### config.mk
export PLATFORM = ihp-sg13g2
export DESIGN_NAME = sign_extend
export DESIGN_NICKNAME = d
export VERILOG_FILES = /design/src/rtl/sign_extend_pkg.sv /design/src/rtl/sign_extend_core.sv /design/src/rtl/sign_extend.sv
export SDC_FILE = /design/constraint.sdc
export NUM_CORES = 1
export LEC_CHECK = 0
export BUFFER_PORTS_ARGS = -buffer_cell sg13g2_buf_2
export CAP_MARGIN = 20
export CORE_MARGIN = 17
export CORE_UTILIZATION = 45
export DETAILED_ROUTE_END_ITERATION = 8
export HOLD_SLACK_MARGIN = 0.1
export MAX_ROUTING_LAYER = Metal4
export PLACE_DENSITY = 0.76
export SYNTH_ARGS = -nofsm -noshare
export SYNTH_HDL_FRONTEND = slang
export SYNTH_SLANG_ARGS = --single-unit
### constraint.sdc
create_clock -name clk -period 1 [get_ports clk]
set_input_delay 0.3 -clock clk [delete_from_list [all_inputs] [get_ports clk]]
set_output_delay 0.3 -clock clk [all_outputs]
set_load 0.05 [all_outputs]
### src/rtl/sign_extend_pkg.sv
// sign_extend_pkg: shared mode encoding and default widths for the immediate extender
package sign_extend_pkg;

    localparam int IMM_W  = 16;
    localparam int WORD_W = 32;

    typedef enum logic [1:0] {
        MODE_SEXT = 2'b00,
        MODE_ZEXT = 2'b01,
        MODE_LUI  = 2'b10,
        MODE_BOFF = 2'b11
    } mode_e;

endpackage

### src/rtl/sign_extend_core.sv
// sign_extend_core: combinational immediate widening (SEXT/ZEXT/LUI/BOFF); LUI needs SIGN_EXTEND_LUI_EN
module sign_extend_core
    import sign_extend_pkg::*;
#(
    parameter int IN_W  = IMM_W,
    parameter int OUT_W = WORD_W
) (
    input  logic [1:0]       mode,
    input  logic [IN_W-1:0]  in,
    output logic [OUT_W-1:0] ext
);

    logic [OUT_W-1:0] sext;
    logic [OUT_W-1:0] zext;
    logic [OUT_W-1:0] boff;
    logic [OUT_W-1:0] lui;

    assign sext = {{(OUT_W-IN_W){in[IN_W-1]}}, in};
    assign zext = {{(OUT_W-IN_W){1'b0}}, in};
    assign boff = {sext[OUT_W-3:0], 2'b00};
`ifdef SIGN_EXTEND_LUI_EN
    assign lui  = {in, {(OUT_W-IN_W){1'b0}}};
`else
    assign lui  = sext;
`endif

    // select the widened value for the requested mode
    always_comb begin
        ext = mode == MODE_ZEXT ? zext :
              mode == MODE_BOFF ? boff :
              mode == MODE_LUI  ? lui  : sext;
    end

endmodule

### src/rtl/sign_extend.sv
// sign_extend: registered 16->32 immediate extender, one cycle latency; LUI mode via SIGN_EXTEND_LUI_EN
module sign_extend
    import sign_extend_pkg::*;
#(
    parameter int IN_W  = IMM_W,
    parameter int OUT_W = WORD_W
) (
    input  logic             clk,
    input  logic             rst_n,
    input  logic             en,
    input  logic [1:0]       mode,
    input  logic [IN_W-1:0]  in,
    output logic [OUT_W-1:0] out,
    output logic             out_valid
);

    logic [OUT_W-1:0] ext;

    sign_extend_core #(.IN_W(IN_W), .OUT_W(OUT_W)) u_core (
        .mode (mode),
        .in   (in),
        .ext  (ext)
    );

    // capture on enable, hold otherwise; reset overrides any capture that edge
    always_ff @(posedge clk) begin
        if (!rst_n) begin
            out       <= '0;
            out_valid <= 1'b0;
        end else begin
            out_valid <= en;
            if (en) out <= ext;
        end
    end

endmodule

Word level (Yosys, flattened, before mapping)
Index checks and enable logic that the tools add are counted.
Word-level totals
  register bits after elaboration: 33
  latch bits: 0
  bits in writable memories: 0
  ROM bits: 0
  bits of input ports: 21
  output and inout port bits: 33
  logic and storage cells: 6
  memories: 0
Operators by class
  add/subtract/negate cells: 0
  multiply operators: 0
  divide/modulo/power cells: 0
  $lt $le $gt $ge: 0
  equal/unequal tests: 2
  shift operators: 0
  multiplexer cells: 2
  bitwise gates (word level): 0
  reduce and logical (&&, ||, !) cells: 0
Operators by type and width (count)
  $mux 32: 1
  $mux 17: 1
  $eq 2x1->1 const B: 1
  $eq 2x2->1 const B: 1

Logic depth before layout (Yosys ltp)
Gate-level depths: netlist (run 1).
  depth after elaboration: 3
  depth in mapped cells: 6
  depth with buffers taken out: 3

Cells and area by module
Synthesis (run 1) repeated with hierarchy kept, for this count alone.
Unflattened totals
  cell total of the unflattened synthesis: 144
  area total of the unflattened synthesis: 3180.6 µm²
By module, submodules not included
  sign_extend: times used 1, cells each 107, area an instance 2723.4 µm², sequential area each 1616.6 µm²
  sign_extend_core: times used 1, cells each 37, area an instance 457.2 µm², sequential area each 0.0 µm²

Worst setup path before layout (run 1)
Ideal clock, no wire load.
  path type: reg-to-output
  start point: reg, netlist name out[30]
  end point: out out[18]
  arrival: 0.664 ns
  required time: 0.700 ns
  setup slack: 0.036 ns
  cell stages (with the launch flop): 2
  buffers on the path: 1
  cells stage by stage: dfrbpq_1 buf_1
RTL lines
  end, declared: RTL line sign_extend.sv:13  | output logic [OUT_W-1:0] out,

==> qor.yml, run 1 <==
status: "finished clean"
cts_root_buffer: "buf_2"
irDropWorstVdd_mv: 5.27
synth_comb_area_leader: "compound AO/OA/AOI/OAI gates"
globalRoutemetal3Util_pct: 8.93
drt_wl_total_um: 4390
start_kind: "flip-flop"
grtUsagemetal2_pct: 18.8
avgViaCountPerCell: 5.17
powerDensity_nw_per_um2: 675
fin_cells: 189
preCtsSetupSlack_ns: 0.0445
gp_congestion: 0.637
ys_ff_latch: 19
die_w_um: 99.7
antenna_found_initial: 0
die_h_um: 99.7
min_period_ns: 0.969
synth_top_flop_cell: "dfrbpq_1"
dieArea_um2: 9930
synth_xor_area_share_pct: 0
max_clock_freq_mhz: 1030
dr.pass1.iters: 4
cts_made_buffers: 5
cp.arrival_ns: 0.67
syn_area_um2: 1940
p_leak_nw: 102
syn_inst: 120
hold_viol_final: 0
drt_iter0_drc: 83
criticalPathCategory: "flip-flop to output port"
drc: 0
crit_fanout: 8
grt_overflow: 0
hold_class: "primary input to flip-flop"
dp_cells: 182
rows: 16
io_pins: 54
cp_cell_sequence: "buf_4 -> buf_4"
final_layout_size_suffix_gt1_share_pct: 33.9
layout.nets: 211
final_common_cell: "buf_2"
crit_required_ns: 0.70
io_buffers: 53
grt_pass1_wl_um: 6830
final_cell_mix: "49 x buf_2, 29 x o21ai_1, 19 x tiehi"
first_global_vias: 1026
slew_headroom_pct: 93.4
clock_latency_ns: 0.20
cts_sinks: 19
cp_slowest_cell: "dfrbpq_2"
avgSynthCellArea_um2: 16.2
period_share_pct: 96.9
setup_ws_ns: 0.0312
max_stage_delay_ns: 0.22
maxSlewViolCount: 0
synth_mux_area_share_pct: 0
dp_hpwl_um: 3570
grt-busiest-layer: "Metal2"
clk_pin_slew_ns: 0.06
synth.distinct_cells: 15
yosys.area_share.simple_pct: 13.8
areaGrowthSynthToFinish_pct: 31.5
antenna_cells: 0
grt_max_degree: 9
seq_area_frac_synth_pct: 48.0
wl_per_cell_um: 23.2
cts.htree.levels: 2
yosys_warnings: 1
rsz0062_at_grt: "yes"
finClkSkew_ns: 0
setup-violations-final: 0
drv_fanout: 0
grt_use_total_pct: 9.21
cap_violations: 0
fin_tns_setup_ns: 0
drtAntennaViolNets: 0
start_util_pct: 49.1
coreArea_um2: 3950
cp_common_cell: "buf_4"
cts_buffer_depth: 2
worst_pin_slew_ns: 0.166
synth_compound_area_share_pct: 22.5
taps: 0
cp-end-kind: "output port"
grt_use_metal4_pct: 0
num_vias: 977
cts_tree: "built"
## worst paths after layout
path,startpoint,endpoint,slack (ns),cells after the start
max,out[30],out[18],0.03,2
min,in[0],out[0],0.29,3
max reg2reg,out[30],out[30],0.42,3
min reg2reg,out[1],out[1],0.31,2
## cell families after synthesis
family,Yosys count
AOI/OAI and AO/OA,48
buffers and inverters,28
and+or+nand+nor,24
DFF,19
other,1
## synth_stat cells, types with 2 or more instances
cell	instances	area, um2
inv_1	2	10.9
o21ai_1	29	263
nand3_1	3	27.2
buf_2	6	54.4
dfrbpq_1	19	931
buf_1	16	116
a21oi_1	18	163
buf_8	3	70.8
nand3b_1	14	178
and2_1	2	18.1
nand2b_1	4	36.3
## sequential cells by signal (all words and copies together) (netlist names)
register,cells
out,18
out_valid,1
## per-layer routing
metal,vias up,wire length (um)
Metal1,538,-
Metal2,427,2620
Metal3,12,1710
Metal4,0,57
Metal5,-,0
## where the power goes
group / internal (mW) / total, mW / switching, mW
Sequential: 1.08 / 1.10 / 0.0167
Clock: 0.102 / 0.267 / 0.164
Combinational: 0.124 / 0.361 / 0.236
Total: 1.31 / 1.72 / 0.417
## critical path, delay by kind of cell, from the launching register on
| family | cells | cell delay, ns |
|---|---|---|
| DFF | 1 | 0.22 |
| buffers and inverters | 2 | 0.25 |
## final cells by class
| cell class | instances | area, um2 |
|---|---|---|
| Clock inverter | 1 | 5.44 |
| Inverter | 2 | 10.9 |
| Fill cell | 213 | 1400 |
| Sequential cell | 19 | 933 |
| Multi-Input combinational cell | 72 | 704 |
| Clock buffer | 5 | 45.4 |
| Tie cell | 19 | 138 |
| Timing Repair Buffer | 71 | 715 |
## through the flow
stage	utilization, %	power (mW)	hold slack, ns	instance area [um2]
5_1_grt	64.6	1.79	0.270	2550
4_1_cts	64.1	1.73	0.283	2530
3_5_place_dp	61.0	1.46	0.290	2410
2_1_floorplan	-	1.36	0.415	2070
6_report	64.6	1.72	0.287	2550
3_3_place_gp	61.0	1.45	0.288	2410
## what timing repair did
item / in CTS / in global routing
cloned: 0 / 0
setup buffers: 0 / 1
hold buffers: 0 / 0
endpoints found under the setup margin: 11 / 11
gates resized for setup: 15 / 2
Note: power is estimated with default switching activity, not from simulation.
==> run 2: changes to the inputs <==
--- a/config.mk
+++ b/config.mk
@@ -5,14 +5,16 @@
 export SDC_FILE = /design/constraint.sdc
 export NUM_CORES = 1
 export LEC_CHECK = 0
+export ABC_AREA = 1
 export BUFFER_PORTS_ARGS = -buffer_cell sg13g2_buf_2
 export CAP_MARGIN = 20
+export CORE_ASPECT_RATIO = 0.8
 export CORE_MARGIN = 17
 export CORE_UTILIZATION = 45
 export DETAILED_ROUTE_END_ITERATION = 8
 export HOLD_SLACK_MARGIN = 0.1
 export MAX_ROUTING_LAYER = Metal4
-export PLACE_DENSITY = 0.76
+export PLACE_DENSITY = 0.74
 export SYNTH_ARGS = -nofsm -noshare
 export SYNTH_HDL_FRONTEND = slang
 export SYNTH_SLANG_ARGS = --single-unit
==> run 2 against run 1 <==
- clock skew is the same
- power grew 8.4%
- synthesized cell count grew 37%
- maximum frequency grew 2.5%
- first-iteration DRC count shrank 3.6%
- combinational power grew 13%
- global-route usage is essentially flat
- clock-buffer cell count is the same
- design area grew 13%
- critical path type unchanged
==> qor.yml, run 2 <==
status: "finished clean"
post-route-util_pct: 65.5
cts_tree: "built"
synth_xor_area_share_pct: 0
synth_mux_area_share_pct: 0
synthTopCellsByCount: "30 x nand2_1, 21 x nor2b_1, 19 x dfrbpq_1, 18 x inv_1, 17 x a21oi_1"
cts_buffer_depth: 2
setup-violations-final: 0
synth_top_area_share_pct: 42.6
areaGrowthSynthToFinish_pct: 31.6
final_layout_size_suffix_gt1_share_pct: 34.8
cts.htree.levels: 2
grt_use_total_pct: 9.25
wl_per_cell_um: 20.3
cp_cell_sequence: "buf_2 -> buf_4"
cap_violations: 0
synth.distinct_cells: 15
avgSynthCellArea_um2: 13.3
reg2reg_setup_slack_ns: 0.40
largest_reg_flops: 18
wl_metal3_um: 2090
crit_required_ns: 0.70
final_common_cell: "buf_2"
start_util_pct: 49.8
syn_area_um2: 2180
seq_area_frac_synth_pct: 42.6
antenna_found_initial: 0
dr.pass1.iters: 4
dieArea_um2: 10800
synth_top_flop_cell: "dfrbpq_1"
cp_slowest_cell: "dfrbpq_2"
yosys-top-cells-area: "dfrbpq_1 43%, nand2_1 10%, nor2b_1 8.7%"
cts_made_buffers: 5
final_cell_mix: "45 x buf_2, 30 x nand2_1, 21 x nor2b_1"
drv_fanout: 0
hold_viol_final: 0
grt_overflow: 0
num_vias: 1107
gp_congestion: 0.620
die_h_um: 96.3
avgViaCountPerCell: 4.75
grt_max_degree: 9
largest-register: "out"
wl_metal2_um: 2540
clk_pin_slew_ns: 0.04
antenna_cells: 0
cts_sinks: 19
min_period_ns: 0.945
postCtsSetupRepairBufs: 0
start_kind: "flip-flop"
drc: 0
finClkSkew_ns: 0
rows: 15
die_w_um: 112
synth.most_common_cell: "nand2_1"
coreArea_um2: 4380
p_leak_nw: 112
max_stage_delay_ns: 0.22
powerDensity_nw_per_um2: 651
first_global_vias: 1215
wl_metal4_um: 104
slew_headroom_pct: 93.7
yosys_warnings: 1
dp_hpwl_um: 3900
cts_root_buffer: "buf_4"
drtAntennaViolNets: 0
worst_pin_slew_ns: 0.157
io_buffers: 53
synth_area_leader_cell: "dfrbpq_1"
synth_comb_area_leader: "simple AND/OR/NAND/NOR gates"
yosys.area_share.simple_pct: 33.6
drt_iter0_drc: 80
cp-end-kind: "output port"
top_regs: "out x18, out_valid x1"
grt_pass1_wl_um: 7650
taps: 0
total_power_mw: 1.87
crit_fanout: 6
syn_inst: 164
fillers: 238
cp.arrival_ns: 0.64
io_pins: 54
synth_compound_area_share_pct: 8.31
maxSlewViolCount: 0
clock_latency_ns: 0.19
ys_ff_latch: 19
irDropWorstVdd_mv: 3.73
period_share_pct: 94.5
drt_wl_total_um: 4730
max_clock_freq_mhz: 1060
criticalPathCategory: "flip-flop to output port"
layout.nets: 255
hold_class: "primary input to flip-flop"
-- run 2: cell types whose count changed after synthesis, moves of 7 or more --
| cell | before | now |
|---|---|---|
| inv_1 | 2 | 18 |
| nand2_1 | 1 | 30 |
| nand2_2 | 0 | 8 |
| nand3_1 | 3 | 15 |
| nand3b_1 | 14 | 1 |
| nor2b_1 | 0 | 21 |
| nor2b_2 | 0 | 7 |
| o21ai_1 | 29 | 3 |
-- run 2: layout make-up --
cell class                 count  area [um2]  share of cell area (%)
sequential                    19         933                    32.5
clock buffer                   5        72.6                    2.53
timing repair buffer          68         704                    24.5
clock inverter                 1        5.44                   0.190
inverter                      19         105                    3.66
multi-input combinational    102         914                    31.8
tie                           19         138                    4.80
-- run 2: timing repair --
action                     4_1_cts  5_1_grt
hold buffers                     0        0
resized for setup               10        6
setup endpoints to repair       11       11
-- run 2: power breakdown --
part | switching [mW] | total (mW) | internal [mW]
registers | 0.0157 | 1.10 | 1.08
clock network | 0.173 | 0.359 | 0.187
logic | 0.256 | 0.409 | 0.153
total | 0.444 | 1.87 | 1.42
-- run 2: worst paths after layout --
kind                              start  endpoint  cells after the start
worst max-delay path            out[30]   out[28]                      2
worst min-delay path             in[14]   out[16]                      3
worst max register to register  out[30]   out[30]                      3
worst min register to register   out[1]    out[1]                      2
-- run 2: cells by family (layout without fill, tap and decap cells) --
group                  count (synthesis)  count (layout)
AO/OA/AOI/OAI                         20              20
buffers and inverters                 42              93
flip-flops                            19              19
other                                  1              19
AND/OR/NAND/NOR                       82              82
-- run 2: worst max-delay path: cells and delay by family, from the launching register on --
family | cells | cell delay, ns
flops | 1 | 0.22
buf+inv | 2 | 0.24
-- run 2: layer usage --
metal / vias to the layer above / GRT usage, % / share of wire (%)
Metal3: 16 / 10.1 / 44
Metal1: 625 / - / -
Metal2: 466 / 17.2 / 54
Metal4: 0 / 0.0886 / 2.2
Metal5: - / - / 0
-- run 2: through the flow --
stage | instance area (um2) | worst slack (ns) | instances | hold WS (ns) | TNS (ns)
floorplan | 2310 | 0.0360 | 182 | 0.387 | 0
CTS | 2840 | -0.00910 | 233 | 0.285 | -0.0251
global route | 2870 | -0.00309 | 233 | 0.280 | -0.00756
finish | 2870 | 0.0552 | 233 | 0.291 | 0
detailed placement | 2710 | 0.0776 | 227 | 0.336 | 0
global placement | 2710 | 0.0968 | 227 | 0.310 | 0
